The PDK used here is IHP SG13G2 with a modified .lib file: the timing, capacitance and power values were changed, while the .lef, .gds and wire RC files are unchanged. All results below are for the modified .lib, and differ from what the original PDK gives.

File: config.mk
export PLATFORM = ihp-sg13g2
export DESIGN_NAME = phys_reg_free_list
export DESIGN_NICKNAME = d
export VERILOG_FILES = /design/src/rtl/mips_core_pkg.sv /design/src/rtl/phys_reg_free_list.sv
export SDC_FILE = /design/constraint.sdc
export NUM_CORES = 1
export LEC_CHECK = 0
export ABC_AREA = 1
export BUFFER_PORTS_ARGS = -buffer_cell sg13g2_buf_2
export CORE_MARGIN = 25
export CORE_UTILIZATION = 50
export CTS_CLUSTER_DIAMETER = 40
export DETAILED_ROUTE_END_ITERATION = 8
export LIB_FILES = /design/modified/sg13g2_stdcell_typ_1p20V_25C.lib
export PLACE_DENSITY = 0.69
export SETUP_SLACK_MARGIN = 0.2
export SYNTH_ARGS = -nofsm -noshare
export SYNTH_HDL_FRONTEND = slang
export SYNTH_SLANG_ARGS = --single-unit
File: constraint.sdc
create_clock -name clk -period 1.65 [get_ports clk]
set_input_delay 0.4125 -clock clk [delete_from_list [all_inputs] [get_ports clk]]
set_output_delay 0.4125 -clock clk [all_outputs]
set_load 0.03 [all_outputs]
File: src/rtl/mips_core_pkg.sv
// Shared MIPS core types: architectural/physical register tags and free-list sizing.
package mips_core_pkg;

    localparam int NUM_PHYS_REGS   = 64;
    localparam int FREE_LIST_DEPTH = 32;

    typedef logic [5:0] MipsReg;
    typedef logic [5:0] FreeListPtr;

endpackage

File: src/rtl/phys_reg_free_list.sv
// Circular free list of physical registers for rename, with a single head-pointer
// checkpoint for one-cycle branch-mispredict recovery.
module phys_reg_free_list
    import mips_core_pkg::*;
#(
    parameter int DEPTH      = FREE_LIST_DEPTH,
    parameter int FIRST_FREE = 32
) (
    input  logic       clk,
    input  logic       rst,
    input  logic       alloc_req,
    output logic       alloc_ready,
    output MipsReg     alloc_preg,
    input  logic       release_valid,
    input  MipsReg     release_preg,
    input  logic       ckpt_save,
    input  logic       ckpt_restore,
    output logic       ckpt_valid,
    output FreeListPtr free_count,
    output logic       release_err
);

    localparam int IDX_W = $clog2(DEPTH);
    localparam int PTR_W = IDX_W + 1;

    MipsReg           mem [DEPTH];
    logic [PTR_W-1:0] head;
    logic [PTR_W-1:0] tail;
    logic [PTR_W-1:0] ckpt_head;
    logic [PTR_W-1:0] count;

    logic full;
    logic empty;
    logic grant;
    logic restore_ok;
    logic rel_accept;
    logic rel_nonzero;

    // Wrap bit makes tail - head unambiguous: DEPTH means full, 0 means empty.
    assign count       = tail - head;
    assign full        = (count == PTR_W'(DEPTH));
    assign empty       = (count == '0);
    assign free_count  = FreeListPtr'(count);

    assign alloc_ready = !empty;
    assign alloc_preg  = mem[head[IDX_W-1:0]];

    assign rel_nonzero = (release_preg != '0);
    assign grant       = alloc_req & alloc_ready & !ckpt_restore;
    assign restore_ok  = ckpt_restore & ckpt_valid;
    assign rel_accept  = release_valid & !full & rel_nonzero;

    always_ff @(posedge clk) begin
        if (rst) begin
            for (int i = 0; i < DEPTH; i++) begin
                mem[i] <= MipsReg'(FIRST_FREE + i);
            end
            head        <= '0;
            tail        <= PTR_W'(DEPTH);
            ckpt_head   <= '0;
            ckpt_valid  <= 1'b0;
            release_err <= 1'b0;
        end else begin
            if (rel_accept) begin
                mem[tail[IDX_W-1:0]] <= release_preg;
                tail                 <= tail + 1'b1;
            end

            // Restore takes priority over both allocation and a same-cycle save.
            if (restore_ok) begin
                head       <= ckpt_head;
                ckpt_valid <= 1'b0;
            end else if (grant) begin
                head <= head + 1'b1;
            end

            if (ckpt_save && !ckpt_restore) begin
                ckpt_head  <= head;
                ckpt_valid <= 1'b1;
            end

            release_err <= (release_valid & full & rel_nonzero) |
                           (ckpt_restore & !ckpt_valid);
        end
    end

endmodule

File: ihp-sg13g2_excerpts/config.mk
# From ihp-sg13g2/config.mk (excerpt)
# A value set with ?= is a default, which the design's own settings replace.
export DONT_USE_CELLS += \
sg13g2_lgcp_1 \
sg13g2_sighold \
sg13g2_slgcp_1 \
sg13g2_dfrbp_2
export IO_PLACER_V ?= Metal2
export IO_PLACER_H ?= Metal3
export MIN_ROUTING_LAYER    ?= Metal2
export MAX_ROUTING_LAYER    ?= Metal5
File: ihp-sg13g2_excerpts/tech.lef
# From ihp-sg13g2/lef/sg13g2_tech.lef (excerpt)
LAYER Metal1
  TYPE ROUTING ;
  DIRECTION HORIZONTAL ;
  PITCH 0.42 ;
  WIDTH 0.16 ;
END Metal1
LAYER Metal2
  TYPE ROUTING ;
  DIRECTION VERTICAL ;
  PITCH 0.48 ;
  WIDTH 0.20 ;
END Metal2
LAYER Metal3
  TYPE ROUTING ;
  DIRECTION HORIZONTAL ;
  PITCH 0.42 ;
  WIDTH 0.20 ;
END Metal3
LAYER Metal4
  TYPE ROUTING ;
  DIRECTION VERTICAL ;
  PITCH 0.48 ;
  WIDTH 0.20 ;
END Metal4
LAYER Metal5
  TYPE ROUTING ;
  DIRECTION HORIZONTAL ;
  PITCH 0.42 ;
  WIDTH 0.20 ;
END Metal5
# From ihp-sg13g2/lef/sg13g2_stdcell.lef (excerpt)
SITE CoreSite
  CLASS CORE ;
  SIZE 0.48 BY 3.78 ;
END CoreSite
File: ihp-sg13g2_excerpts/setRC.tcl
# From ihp-sg13g2/setRC.tcl (excerpt)
# Resistance in kohm and capacitance in pF, per um of wire. Final timing uses extracted values instead.
set_layer_rc -layer Metal2 -resistance 2.53519E-03 -capacitance 1.69121E-04
set_layer_rc -layer Metal3 -resistance 1.54329E-03 -capacitance 1.82832E-04
set_layer_rc -layer Metal4 -resistance 6.31424E-04 -capacitance 1.66454E-04
set_layer_rc -layer Metal5 -resistance 6.84051E-04 -capacitance 8.57431E-05
set_wire_rc -signal -resistance 2.07259E-03 -capacitance 1.73072E-04
set_wire_rc -clock -resistance 2.48603E-03 -capacitance 1.44812E-04
File: ihp-sg13g2_excerpts/modified/cells.lib
/* Modified .lib (not the original IHP SG13G2 values) */
/* Excerpt of the modified library that the flow read. Cells: for some kinds of gate, the type with
   the most instances after synthesis (run 1). Some cells of the worst setup path after synthesis
   (run 1) are included. Some of that path's arcs have their delay table, with only the index points
   near the path's slews and loads. Where several tables fit an arc's edges, the slowest sets its
   delay; tables that set no delay on this path are left out. Further tables are examples, with
   their first few index points only. Other cells, attributes and tables are omitted. */
/* /design/modified/sg13g2_stdcell_typ_1p20V_25C.lib (modified) */
library (sg13g2_stdcell_typ_1p20V_25C) {
  delay_model : table_lookup;
  capacitive_load_unit (1,pf);
  leakage_power_unit : "1pW";
  time_unit : "1ns";
  voltage_unit : "1V";
  input_threshold_pct_fall : 50;
  input_threshold_pct_rise : 50;
  nom_voltage : 1.2;
  output_threshold_pct_fall : 50;
  output_threshold_pct_rise : 50;
  slew_lower_threshold_pct_fall : 20;
  slew_lower_threshold_pct_rise : 20;
  slew_upper_threshold_pct_fall : 80;
  slew_upper_threshold_pct_rise : 80;
  power_lut_template (POWER_7x7ds1) {
    variable_1 : input_transition_time;
    variable_2 : total_output_net_capacitance;
  }
  lu_table_template (TIMING_DELAY_7x7ds1) {
    variable_1 : input_net_transition;
    variable_2 : total_output_net_capacitance;
  }
  power_lut_template (passive_POWER_7x1ds1) {
    variable_1 : input_transition_time;
  }
  cell (sg13g2_a21oi_1) {
    area : 9.072;
    cell_leakage_power : 222.085;
    pin (Y) {
      direction : "output";
      function : "!((A1*A2)+B1)";
      max_capacitance : 0.3;
      timing () {
        related_pin : "A1";
        timing_sense : negative_unate;
        timing_type : combinational;
        cell_rise (TIMING_DELAY_7x7ds1) {
          index_1 ("0.0186, 0.0966");
          index_2 ("0.0234, 0.039");
          values ( \
            "0.144749, 0.217676", \
            "0.171041, 0.244311" \
          );
        }
      }
      timing () {
        related_pin : "B1";
        timing_sense : negative_unate;
        timing_type : combinational;
        when : "(A1 * !A2)";
        cell_fall (TIMING_DELAY_7x7ds1) {
          index_1 ("0.0186, 0.0966, 0.174");
          index_2 ("0.001, 0.0234");
          values ( \
            "0.0180315, 0.060226", \
            "0.0356793, 0.0976236", \
            "0.0450703, 0.125565" \
          );
        }
      }
      internal_power () {
        related_pin : "B1";
        rise_power (POWER_7x7ds1) {
          index_1 ("0.0186, 0.0966");
          index_2 ("0.001, 0.0234, 0.039");
          values ( \
            "0.0040127, 0.00481332, 0.00473946", \
            "0.00390634, 0.00436802, 0.00445396" \
          );
        }
      }
    }
    pin (A1) {
      direction : "input";
      capacitance : 0.00289336;
    }
    pin (A2) {
      direction : "input";
      capacitance : 0.00292751;
    }
    pin (B1) {
      direction : "input";
      capacitance : 0.00276316;
    }
  }
  cell (sg13g2_a221oi_1) {
    area : 14.5152;
    pin (Y) {
      direction : "output";
      function : "!((A1*A2)+(B1*B2)+C1)";
      max_capacitance : 0.3;
      timing () {
        related_pin : "A2";
        timing_sense : negative_unate;
        timing_type : combinational;
        when : "(A1 * B1 * !B2 * !C1)";
        cell_rise (TIMING_DELAY_7x7ds1) {
          index_1 ("0.0186, 0.0966");
          index_2 ("0.001, 0.0234");
          values ( \
            "0.096083, 0.257806", \
            "0.120599, 0.28334" \
          );
        }
      }
    }
    pin (A1) {
      direction : "input";
      capacitance : 0.00284789;
    }
    pin (A2) {
      direction : "input";
      capacitance : 0.00288237;
    }
    pin (B1) {
      direction : "input";
      capacitance : 0.00280755;
    }
    pin (B2) {
      direction : "input";
      capacitance : 0.00289977;
    }
    pin (C1) {
      direction : "input";
      capacitance : 0.00274166;
    }
  }
  cell (sg13g2_and2_1) {
    area : 9.072;
    cell_leakage_power : 154.123;
    pin (X) {
      direction : "output";
      function : "(A*B)";
      max_capacitance : 0.3;
      timing () {
        related_pin : "A";
        timing_sense : positive_unate;
        timing_type : combinational;
        cell_rise (TIMING_DELAY_7x7ds1) {
          index_1 ("0.0186, 0.0966");
          index_2 ("0.001, 0.0234");
          values ( \
            "0.0444193, 0.0905049", \
            "0.0659864, 0.112724" \
          );
        }
      }
    }
    pin (A) {
      direction : "input";
      capacitance : 0.00261884;
    }
    pin (B) {
      direction : "input";
      capacitance : 0.0026122;
    }
  }
  cell (sg13g2_buf_1) {
    area : 7.2576;
    cell_leakage_power : 187.539;
    pin (X) {
      direction : "output";
      function : "A";
      max_capacitance : 0.3;
      timing () {
        related_pin : "A";
        timing_sense : positive_unate;
        timing_type : combinational;
        cell_rise (TIMING_DELAY_7x7ds1) {
          index_1 ("0.0186, 0.0966, 0.174, 0.3294");
          index_2 ("0.001, 0.0234, 0.039");
          values ( \
            "0.0447308, 0.103784, 0.143002", \
            "0.0746769, 0.134305, 0.173588", \
            "0.0934092, 0.153701, 0.192909", \
            "0.119617, 0.182434, 0.221567" \
          );
        }
      }
    }
    pin (A) {
      direction : "input";
      capacitance : 0.00239919;
    }
  }
  cell (sg13g2_dfrbpq_1) {
    area : 48.9888;
    cell_leakage_power : 888.298;
    pin (Q) {
      direction : "output";
      function : "IQ";
      max_capacitance : 0.3;
      timing () {
        related_pin : "CLK";
        timing_sense : non_unate;
        timing_type : rising_edge;
        cell_rise (TIMING_DELAY_7x7ds1) {
          index_1 ("0.0186, 0.0966, 0.174");
          index_2 ("0.001, 0.0234, 0.039");
          values ( \
            "0.153186, 0.217125, 0.259575", \
            "0.190005, 0.254508, 0.297071", \
            "0.215161, 0.279545, 0.322098" \
          );
        }
      }
    }
    pin (CLK) {
      direction : "input";
      capacitance : 0.0025758;
      internal_power () {
        rise_power (passive_POWER_7x1ds1) {
          index_1 ("0.0186, 0.0966");
          values ( \
            "0.0134771, 0.0130058" \
          );
        }
      }
    }
    pin (D) {
      direction : "input";
      capacitance : 0.00132025;
    }
    pin (RESET_B) {
      direction : "input";
      capacitance : 0.00473059;
    }
    ff (IQ,IQN) {
      clear : "RESET_B'";
      clocked_on : "CLK";
      next_state : "D";
    }
  }
  cell (sg13g2_inv_1) {
    area : 5.4432;
    cell_leakage_power : 122.226;
    pin (Y) {
      direction : "output";
      function : "!(A)";
      max_capacitance : 0.3;
      timing () {
        related_pin : "A";
        timing_sense : negative_unate;
        timing_type : combinational;
        cell_rise (TIMING_DELAY_7x7ds1) {
          index_1 ("0.0186, 0.0966");
          index_2 ("0.001, 0.0234, 0.039");
          values ( \
            "0.0141896, 0.0585789, 0.0884145", \
            "0.027485, 0.0878915, 0.118916" \
          );
        }
      }
    }
    pin (A) {
      direction : "input";
      capacitance : 0.00278143;
    }
  }
  cell (sg13g2_nand2_1) {
    area : 7.2576;
    cell_leakage_power : 174.678;
    pin (Y) {
      direction : "output";
      function : "!(A*B)";
      max_capacitance : 0.3;
      timing () {
        related_pin : "A";
        timing_sense : negative_unate;
        timing_type : combinational;
        cell_fall (TIMING_DELAY_7x7ds1) {
          index_1 ("0.0966, 0.174");
          index_2 ("0.001, 0.0234");
          values ( \
            "0.0555778, 0.173879", \
            "0.0690613, 0.211258" \
          );
        }
      }
    }
    pin (A) {
      direction : "input";
      capacitance : 0.00346312;
    }
    pin (B) {
      direction : "input";
      capacitance : 0.00357374;
    }
  }
  cell (sg13g2_nor2_1) {
    area : 7.2576;
    cell_leakage_power : 90.3866;
    pin (Y) {
      direction : "output";
      function : "!(A+B)";
      max_capacitance : 0.3;
      timing () {
        related_pin : "B";
        timing_sense : negative_unate;
        timing_type : combinational;
        cell_rise (TIMING_DELAY_7x7ds1) {
          index_1 ("0.0186, 0.0966");
          index_2 ("0.001, 0.0234");
          values ( \
            "0.0262283, 0.124234", \
            "0.0431555, 0.150359" \
          );
        }
      }
      internal_power () {
        related_pin : "B";
        rise_power (POWER_7x7ds1) {
          index_1 ("0.0186, 0.0966");
          index_2 ("0.001, 0.0234, 0.039");
          values ( \
            "0.00270526, 0.00321125, 0.00321429", \
            "0.00260423, 0.00290449, 0.00294751" \
          );
        }
      }
    }
    pin (A) {
      direction : "input";
      capacitance : 0.00282783;
    }
    pin (B) {
      direction : "input";
      capacitance : 0.00271473;
    }
  }
  cell (sg13g2_o21ai_1) {
    area : 9.072;
    cell_leakage_power : 135.505;
    pin (Y) {
      direction : "output";
      function : "!((A1+A2)*B1)";
      max_capacitance : 0.3;
      timing () {
        related_pin : "A1";
        timing_sense : negative_unate;
        timing_type : combinational;
        cell_rise (TIMING_DELAY_7x7ds1) {
          index_1 ("0.0186, 0.0966, 0.174");
          index_2 ("0.001, 0.0234");
          values ( \
            "0.0721888, 0.241517", \
            "0.102976, 0.276515", \
            "0.122995, 0.306466" \
          );
        }
      }
    }
    pin (A1) {
      direction : "input";
      capacitance : 0.00289953;
    }
    pin (A2) {
      direction : "input";
      capacitance : 0.00287292;
    }
    pin (B1) {
      direction : "input";
      capacitance : 0.00276028;
    }
  }
  cell (sg13g2_tiehi) {
    area : 7.2576;
    cell_leakage_power : 69.0987;
    pin (L_HI) {
      direction : "output";
      function : "1";
    }
  }
  cell (sg13g2_xnor2_1) {
    area : 14.5152;
    cell_leakage_power : 216.191;
    pin (Y) {
      direction : "output";
      function : "!(A^B)";
      max_capacitance : 0.3;
      timing () {
        related_pin : "A";
        timing_sense : non_unate;
        timing_type : combinational;
        cell_rise (TIMING_DELAY_7x7ds1) {
          index_1 ("0.0186, 0.0966, 0.174");
          index_2 ("0.001, 0.0234, 0.039");
          values ( \
            "0.0320937, 0.109985, 0.163045", \
            "0.0483433, 0.128964, 0.182239", \
            "0.0584378, 0.145357, 0.199091" \
          );
        }
      }
    }
    pin (A) {
      direction : "input";
      capacitance : 0.00477852;
    }
    pin (B) {
      direction : "input";
      capacitance : 0.00432506;
    }
  }
}
# results with the modified .lib
-- After elaboration in Yosys (flattened, before gate mapping)
Memories as Yosys holds them, arrays and structs flattened. A register that Yosys moved wholly into a read port is not among the register bits.
Index checks and enable logic that the tools add are counted.
- muxes and demuxes: 14
- add/sub/neg operators: 3
- reduce and logical (&&, ||, !) cells: 10
- bitwise operators: 9
- equality and inequality tests: 1
- operators with widths (operator ; number):
    $mux 6 ; 3
    $mux 5 ; 3
    $add 6x1->6 const B ; 2
    $and 1x1->1 ; 8
    $mux 1 ; 8
    $eq 6x6->1 const B ; 1
    $logic_not 6->1 ; 1
    $reduce_bool 6->1 ; 1
    $reduce_or 6->1 ; 1
    $sub 6x6->6 ; 1
    $logic_not 1->1 ; 4
    $reduce_bool 2->1 ; 2
    $logic_and 1x1->1 ; 1
    $or 1x1->1 ; 1
- bits in writable memories: 192
- register bits after elaboration: 20
- input bits: 12
- output and inout bits: 15
- memories kept: 1
- memories (memory ; words ; bits a word ; read ports ; clocked after Yosys merged registers in ; wr ports ; line ; text):
    mem ; 32 ; 6 ; 1 ; 1 ; 32 ; phys_reg_free_list.sv:26 ; MipsReg mem [DEPTH];

-- Depth between registers and ports, before layout
Gate-level depths: netlist (run 1).
- depth after elaboration: 10
- depth in mapped cells: 21
- gate-level depth less buffers: 20

-- Worst setup path before layout (run 1)
Ideal clock, no wire load.
- path type: register to output
- start point: register (tool-made name)
- end point: output port alloc_preg[0]
- setup slack: 0.280 ns
- required time: 1.237 ns
- arrival: 0.958 ns
- path buffers: 3
- stages on the path, launching flop included: 10
- cell sequence: dfrbpq_1 -> buf_1 -> buf_1 -> buf_1 -> nand2_1 -> a221oi_1 -> a21oi_1 -> nor2_1 -> a21oi_1 -> a21oi_1
- RTL lines (item ; line ; text):
    to (decl) ; phys_reg_free_list.sv:13 ; output MipsReg alloc_preg,

-- Cells and area after synthesis (run 1), for the excerpt's cell types
- cells by type (cell ; number ; total area (um2)):
    nor2_1 ; 416 ; 3019.2
    inv_1 ; 276 ; 1502.3
    a21oi_1 ; 219 ; 1986.8
    dfrbpq_1 ; 217 ; 10630.6
    buf_1 ; 73 ; 529.8
    o21ai_1 ; 61 ; 553.4
    and2_1 ; 15 ; 136.1
    nand2_1 ; 9 ; 65.3
    xnor2_1 ; 8 ; 116.1
    a221oi_1 ; 5 ; 72.6
    tiehi ; 1 ; 7.3
    types not in the excerpt (16) ; 301 ; 2973.7
    total ; 1601 ; 21593.0

-- Worst setup path after synthesis (run 1), arc by arc
Ideal clock, no wire load.
- path type: register to output
- clock arrival at the launching flip-flop: 0.0000 ns
- arcs (cell ; pins ; edges ; input transition (ns) ; load capacitance (pF) ; cell delay (ns) ; arrival at the output (ns)):
    dfrbpq_1 ; CLK->Q ; rise->rise ; 0.0000 ; 0.0024 ; 0.1485 ; 0.1485
    buf_1 ; A->X ; rise->rise ; 0.0222 ; 0.0101 ; 0.0702 ; 0.2186
    buf_1 ; A->X ; rise->rise ; 0.0460 ; 0.0243 ; 0.1168 ; 0.3354
    buf_1 ; A->X ; rise->rise ; 0.0967 ; 0.0294 ; 0.1494 ; 0.4848
    nand2_1 ; A->Y ; rise->fall ; 0.1153 ; 0.0028 ; 0.0690 ; 0.5538
    a221oi_1 ; A2->Y ; fall->rise ; 0.0489 ; 0.0028 ; 0.1189 ; 0.6727
    a21oi_1 ; B1->Y ; rise->fall ; 0.0874 ; 0.0026 ; 0.0380 ; 0.7107
    nor2_1 ; B->Y ; fall->rise ; 0.0375 ; 0.0028 ; 0.0385 ; 0.7492
    a21oi_1 ; B1->Y ; rise->fall ; 0.0362 ; 0.0029 ; 0.0260 ; 0.7752
    a21oi_1 ; A1->Y ; fall->rise ; 0.0389 ; 0.0300 ; 0.1825 ; 0.9577
- arrival: 0.9577 ns
- required time: 1.2375 ns
- setup slack: 0.2798 ns

# results with the modified .lib
==> reports/metrics.cfg, run 1 <==
[synth]
muxShareOfSynthArea_pct=0
synth-compound-area-share_pct=12.4
synth.area.top_cells=dfrbpq_1, nor2_1, a21oi_1
synthesis.area_mm2=0.0216
synth_comb_area_leader=simple AND/OR/NAND/NOR gates
yosysWarnings=1
synth.top_cell.area_share_pct=49.2
synth-simple-area-share_pct=26.3
avgSynthCellArea_um2=13.5
synth-seq-area-share_pct=49.2
yosys_register_bits=217
synth_xor_xnor_area_share_pct=0.874
yosysTopAreaCell=dfrbpq_1
ys_types=27
syn_inst=1601

[hold_path]
hold_path_class=flop to flop
whs_path_depth=2

[floorplan]
start_util_pct=51.0
io-pin-count=27
fp-row-count=54
fp.dieW_um=258
die-height_um=258
taps=0
coreArea_mm2=0.0423
die_area_mm2=0.0665

[sta]
timing.final.hold_violations=0
final_max_slew_viol_count=0
slew_headroom_pct=87.1
tns_ns=-0.229
drv_fanout=0
finClkSkew_ns=0.00894
rsz0062_at_grt=true
finalSetupViolCount=6
layout_setup_ws_ns=-0.0811
worst_hold_slack_ns=0.260
timing.final.crit_period_ns=1.73
tightest_slew_ns=0.323
max_freq_ghz=0.578
fin_crit_sh_pct=105

[clock_tree]
cts_tree=done
cts_root_buffer=buf_8
clkLatencyLatePin_ns=0.28
cts_buffer_depth=3
clock-sinks=217
cts_buffers=55
hold_buffers=0
h-tree-depth=3
clkTransAtPathRegs_ns=0.02

[finish]
finalNetCount=2022
layoutNonFillerInstCount=2040
antenna_cells=0
area_growth_pct=37.2
final_common_cell=inv_1
final_cell_mix=inv_1, nor2_1, tiehi
final_cell_area_mm2=0.0296
nFillCells=1972
drive_gt1_share_pct=31.0

[grt]
antenna_found_initial=0
grt_pass1_wl_um=73400
globalRouteOverflowTotal=0
grt_max_degree=9
grt_usage_pct=9.54
grt_pass1_vias=10800

[routing]
postRouteAntennaNets=0
vias_per_cell=5.50
drtIter0Drc=762
routed-via-count=11200
wl_per_cell_um=24.5
first_pass_iters=5
drcViolationCount=0
routed_wl_um=50000

[place]
place_area_mm2=0.0238
port_buffers=26
placed_cells=1894
gp_congestion=0.493
dp_hpwl_um=35600

[critical_path]
crit_path_max_incr_delay_ns=0.22
crit_top_cell=buf_8
r2r_cells=19
cp-start-kind=flop
worst-path-stages=9
worstPathArrival_ns=1.32
crit_chain=buf_8 -> buf_8 -> buf_8 -> o21ai_1 -> a21oi_2 -> nor3_2 -> nor3_2 -> a21oi_2 -> buf_8
critPathRequiredTime_ns=1.24
timing.critical_path.buf_inv=4
crit_family=compound AO/OA/AOI/OAI gates
crit_path_end_kind=output port
crit_type=flop to output port
crit_fanout=8
cp_slowest_cell=dfrbpq_2

[pwr]
power_density_mw_per_mm2=600
vdd_drop_max_mv=7.49
p_leak_nw=1370

[job]
drv_cap=0

[outcome]
outcome=finished, violations left
violations=negative setup slack

-- report_power, final --
part / total [mW] / switching [mW] / internal [mW]
Combinational: 1.97 / 1.07 / 0.894
Clock: 7.41 / 2.06 / 5.35
Sequential: 8.40 / 0.0356 / 8.37
-- what timing repair did --
| item | CTS | global route |
|---|---|---|
| setup buffers | 19 | 40 |
| pin swaps | 54 | 119 |
| cloned | 0 | 0 |
| gates resized for setup | 136 | 352 |
| endpoints found under the setup margin | 14 | 206 |
-- logic make-up (layout without fill, tap and decap cells) --
| logic type | count (synthesis) | in the layout |
|---|---|---|
| AO/OA/AOI/OAI | 291 | 291 |
| flip-flops | 217 | 217 |
| buffers and inverters | 387 | 610 |
| AND/OR/NAND/NOR | 692 | 692 |
| other | 1 | 217 |
| XOR/XNOR | 13 | 13 |
-- path summary, 6_finish.rpt --
check / start / slack, ns / end
worst min-delay path: mem[10][1] / 0.26 / mem[10][1]
worst min register to register: mem[10][1] / 0.26 / mem[10][1]
worst max register to register: tail[1] / 0.14 / mem[21][2]
worst max-delay path: flop / -0.08 / alloc_preg[2]
-- state kept, by name, summed over array words and instances, names as in the netlist, named ones only --
register	flops
ckpt_head	6
ckpt_valid	1
head	6
mem	192
release_err	1
tail	6
-- Yosys cell counts (all sizes together) --
library cell  count
a21oi           219
tiehi             1
buf              82
nor2            449
nand4             1
a221oi            5
xnor2             8
dfrbpq          217
a21o              2
a22oi             4
nor3            195
o21ai            61
and2             15
nor2b            22
nand2            10
xor2              5
inv             305
-- worst min-delay path: cells and delay by family, from the launching register on --
family | cells | cell delay, ns
flops | 1 | 0.16
compound gates | 1 | 0.04
buf+inv | 1 | 0.03
-- through the flow --
step	util (%)	setup slack, ns	total power [mW]
after floorplan	-	0.280	9.40
after global placement	56.3	0.129	9.86
after detailed placement	56.3	0.0979	9.89
after CTS	65.1	-0.0736	17.6
after global routing	70.0	-0.166	18.2
final	70.0	-0.0811	17.8
-- area by class of cell --
cell class | instances | area, um2 | share of cell area, %
inverters | 305 | 1830 | 6.18
tie cells | 217 | 1570 | 5.32
repair buffers | 218 | 2570 | 8.68
clock inverters | 14 | 123 | 0.416
clock buffers | 73 | 2590 | 8.75
flip-flops and latches | 217 | 10600 | 35.9
multi-input cells | 996 | 10300 | 34.7
-- metal layers --
layer	track usage [%]	vias up	part of all wire (%)	routed length, um
Metal5	0	-	0	0
Metal3	15.4	316	44	21800
Metal2	23.2	5080	52	26000
Metal1	-	5823	-	-
Metal4	0.356	0	4.5	2270
(Power assumes the default switching activity.)
==> run 2, diff against run 1 <==
MAX_ROUTING_LAYER = Metal4   (was default)
clock period = 2 ns   (was 1.65 ns; I/O delays follow)
# results with the modified .lib
==> run 2 against run 1 <==
  * The flow now finishes without violations
  * Global-route usage increased by 3.9 points
  * Register-to-register slack better by 0.39 ns
  * Clock skew is 0.0027 ns higher
  * Via count is 2.1% lower
  * Final cell count decreased by 3.2%
  * Critical path type unchanged
  * Largest power group unchanged
==> reports/metrics.cfg, run 2 (synthesized netlist as in run 1, its figures left out) <==
[critical_path]
r2r_slack_ns=0.53
reg2reg_from=tail[2]
crit_type=flop to output port
r2r_cells=17
cp_slowest_cell=dfrbpq_2
crit_path_max_incr_delay_ns=0.24
cp-start-kind=flop
crit_fanout=7
crit_path_end_kind=output port
reg2reg_to=mem[9][2]
critPathRequiredTime_ns=1.50
crit_chain=buf_8 -> buf_4 -> buf_8 -> o21ai_1 -> a21oi_1 -> nor3_2 -> nor3_2 -> a21oi_2 -> buf_8
worstPathArrival_ns=1.35
crit_top_cell=buf_8

[grt]
grt_pass1_wl_um=75000
grt_pass1_vias=10900
grt_max_degree=9
grt_usage_pct=13.5
antenna_found_initial=0
globalRouteOverflowTotal=0

[sta]
final_max_slew_viol_count=0
slew_headroom_pct=86.8
rsz0062_at_grt=true
max_freq_ghz=0.541
tightest_slew_ns=0.330
timing.final.crit_period_ns=1.85
fin_crit_sh_pct=92.4
timing.final.hold_violations=0
worst_hold_slack_ns=0.263
finalSetupViolCount=0
tns_ns=0
drv_fanout=0
finClkSkew_ns=0.0117

[clock_tree]
clkTransAtPathRegs_ns=0.02
cts_tree=done
hold_buffers=0
cts_root_buffer=buf_8
clock-sinks=217
cts_buffer_depth=3
cts_buffers=52
clkLatencyLatePin_ns=0.29
h-tree-depth=3

[finish]
final_cell_area_mm2=0.0272
final_common_cell=nor2_1
regMostFlops=mem
final_cell_mix=nor2_1, inv_1, tiehi
finalNetCount=1952
fin_util_pct=64.2
area_growth_pct=25.7
drive_gt1_share_pct=13.8
antenna_cells=0
largest_reg_flops=192

[routing]
postRouteAntennaNets=0
first_pass_iters=5
vias_per_cell=5.56
drcViolationCount=0
routed-via-count=11000
drtIter0Drc=721
wl_per_cell_um=24.4
routed_wl_um=48200

[floorplan]
die-height_um=258
io-pin-count=27
coreArea_mm2=0.0423
fp.dieW_um=258
taps=0
fp-row-count=54
die_area_mm2=0.0665
start_util_pct=51.0

[hold_path]
hold_path_end=mem[14][1]
hold_path_class=flop to flop
whs_path_depth=2
hold_start=mem[14][1]

[place]
gp_congestion=0.603
dp_hpwl_um=35700
port_buffers=26
place_area_mm2=0.0236

[pwr]
p_leak_nw=1470
power_density_mw_per_mm2=538
p_total_mw=14.6
vdd_drop_max_mv=13.5

[outcome]
outcome=completed

[job]
drv_cap=0

[run 2: cell types whose count changed in the layout (fill, tap and decap cells not counted), sizes merged]
cell / delta
buf: -65
inv: -1
[run 2: repair_timing]
action | in CTS | in global routing
setup endpoints to repair | 6 | 7
pin swaps | 32 | 14
hold endpoints to repair | 0 | 0
cloned | 0 | 0
setup buffers | 5 | 1
gates resized for setup | 102 | 16
[run 2: power breakdown]
group / internal (mW) / total, mW / switching [mW]
clock: 4.58 / 6.30 / 1.72
combinational: 0.584 / 1.38 / 0.794
sequential: 6.90 / 6.94 / 0.0396
total: 12.1 / 14.6 / 2.56
[run 2: layout make-up]
type | count | area [um2]
Clock buffer | 75 | 2690
Multi-Input combinational cell | 996 | 8710
Clock inverter | 13 | 112
Inverter | 305 | 1750
Fill cell | 2218 | 15200
Timing Repair Buffer | 151 | 1670
Sequential cell | 217 | 10600
Tie cell | 217 | 1570
[run 2: how the worst max path moves through the flow]
stage | depth (start not counted) | end | startpoint
6_report | 9 | alloc_preg[4] | flop
5_1_grt | 10 | alloc_preg[0] | flop
4_1_cts | 9 | alloc_preg[4] | flop
3_5_place_dp | 9 | alloc_preg[2] | flop
3_3_place_gp | 9 | alloc_preg[4] | flop
2_1_floorplan | 9 | alloc_preg[0] | flop
[run 2: metal layers]
metal,part of all wire (%),wire [um],track usage [%],vias up
Metal1,-,-,-,5689
Metal2,50,24200,23.7,4974
Metal3,46,22100,16.0,315
Metal5,0,0,-,-
Metal4,3.9,1860,0.0329,0
[run 2: critical path: cells and delay by family, from the launching register on]
family / cells / cell delay, ns
buffers and inverters: 4 / 0.34
DFF: 1 / 0.24
and+or+nand+nor: 2 / 0.13
AOI/OAI and AO/OA: 3 / 0.36
[run 2: metrics by stage]
stage	instances	worst slack, ns
global route	1974	0.0610
CTS	1973	0.150
global placement	1880	0.185
detailed placement	1880	0.155
finish	1974	0.152
floorplan	1817	0.542
==> run 3, diff against run 2 <==
RECOVER_POWER = 50   (was default)
# results with the modified .lib
==> run 3 against run 2 <==
  * Wire length about the same
  * Sequential power about the same
  * Global-route usage unchanged
  * Critical path depth unchanged
  * Worst setup slack better by 0.00099 ns
  * Clock skew down 0.0011 ns
  * Sequential cell count unchanged
  * Final cell count unchanged
  * Sequential share of layout area up 0.20 points
  * Power down 0.23%
  * Maximum frequency about the same
  * Core utilization down 0.34 points
  * Largest cell class unchanged
  * Largest power group unchanged
==> reports/metrics.cfg, run 3 (synthesized netlist as in run 1, its figures left out) <==
[routing]
first_pass_iters=4
wl_metal4_um=1780
routed_wl_um=48200
postRouteAntennaNets=0
routed-via-count=11000
wl_metal2_um=24300
drcViolationCount=0
wl_per_cell_um=24.4
vias_per_cell=5.55
dr_wl_metal3_um=22200
drtIter0Drc=664

[finish]
drive_gt1_share_pct=11.4
largest_reg_flops=192
multi_input_area_mm2=0.00861
final_cell_mix=nor2_1, inv_1, tiehi
seqCellArea_mm2=0.0106
antenna_cells=0
regMostFlops=mem
final_common_cell=nor2_1
area_growth_pct=25.1
finalNetCount=1952
nFillCells=2240

[sta]
drv_fanout=0
fin_crit_sh_pct=92.4
tightest_slew_ns=0.435
max_freq_ghz=0.541
tns_ns=0
slew_headroom_pct=82.6
timing.final.crit_period_ns=1.85
finClkSkew_ns=0.0105
finalSetupViolCount=0
final_max_slew_viol_count=0
rsz0062_at_grt=true
timing.final.hold_violations=0

[critical_path]
reg2reg_from=head[0]
r2r_slack_ns=0.29
reg2reg_to=mem[2][3]
worstPathArrival_ns=1.35
r2r_cells=19
crit_fanout=7
crit_path_end_kind=output port
crit_type=flop to output port
critical_path.endpoint=alloc_preg[4]
cp-start-kind=flop
critPathRequiredTime_ns=1.50

[grt]
grt_pass1_vias=10900
grt_pass1_wl_um=75000
grt_max_degree=9
globalRouteOverflowTotal=0
antenna_found_initial=0
grt_usage_pct=13.5

[place]
gp_congestion=0.603
port_buffers=26
dp_hpwl_um=35700

[clock_tree]
h-tree-depth=3
clock-sinks=217
clkTransAtPathRegs_ns=0.02
cts_root_buffer=buf_8
clkLatencyLatePin_ns=0.29
cts_buffer_depth=3
cts_tree=done
hold_buffers=0
cts_buffers=52

[floorplan]
start_util_pct=51.0
taps=0
io-pin-count=27
fp-row-count=54
coreArea_mm2=0.0423
die_area_mm2=0.0665
fp.dieW_um=258
die-height_um=258

[pwr]
p_total_mw=14.6
vdd_drop_max_mv=13.4
p_leak_nw=1480
power_density_mw_per_mm2=540

[job]
drv_cap=0

[outcome]
outcome=completed

[hold_path]
hold_path_class=flop to flop

run 3: cell count changes in the layout (fill, tap and decap cells not counted), moves of 7 or more:
cell / delta
buf_1: +7
inv_2: -12
nor2_1: +20
buf_2: -7
inv_1: +13
nor2_2: -20
run 3: how the worst min path moves through the flow:
stage               startpoint         end  slack [ns]  cells after the start
finish               mem[8][3]   mem[8][3]        0.26                      2
global placement    mem[12][3]  mem[12][3]        0.25                      2
floorplan           mem[28][3]  mem[28][3]        0.24                      2
detailed placement  mem[20][4]  mem[20][4]        0.26                      2
CTS                 mem[20][4]  mem[20][4]        0.26                      2
global route        mem[20][2]  mem[20][2]        0.27                      2
run 3: cell type report:
class	count	share of cell area (%)
repair buffers	151	6.13
inverters	305	6.37
clock buffers	75	9.96
flip-flops and latches	217	39.4
clock inverters	13	0.416
tie cells	217	5.83
multi-input cells	996	31.9
run 3: worst max-delay path, stage by stage (launching register included):
cell      delay, ns
dfrbpq_2       0.24
buf_8          0.10
buf_4          0.07
buf_8          0.07
o21ai_1        0.19
a21oi_1        0.10
nor3_2         0.08
nor3_2         0.05
a21oi_2        0.07
buf_8          0.09
run 3: what timing repair did:
| action | 4_1_cts | 5_1_grt |
|---|---|---|
| setup buffers | 5 | 1 |
| resized for setup | 102 | 16 |
| setup endpoints to repair | 6 | 7 |
| pin swaps | 32 | 14 |
run 3: routing by layer:
metal	up-vias	share of wire (%)	global-route usage, %
Metal5	-	0	-
Metal4	0	3.7	0.0329
Metal2	4995	50	23.7
Metal1	5687	-	-
Metal3	273	46	16.0
run 3: power by group:
part / switching, mW / internal (mW) / total, mW
Clock: 1.72 / 4.58 / 6.30
Sequential: 0.0385 / 6.90 / 6.94
Combinational: 0.783 / 0.567 / 1.35
Total: 2.54 / 12.0 / 14.6
run 3: per-stage QoR:
step	instances	cell area, um2	worst slack (ns)	util [%]	hold WS, ns
2_1_floorplan	1817	23200	0.542	-	0.243
3_3_place_gp	1880	23600	0.185	55.8	0.252
3_5_place_dp	1880	23600	0.155	55.8	0.256
4_1_cts	1973	27000	0.150	63.9	0.262
5_1_grt	1974	27000	0.0603	63.8	0.271
6_report	1974	27000	0.153	63.8	0.263
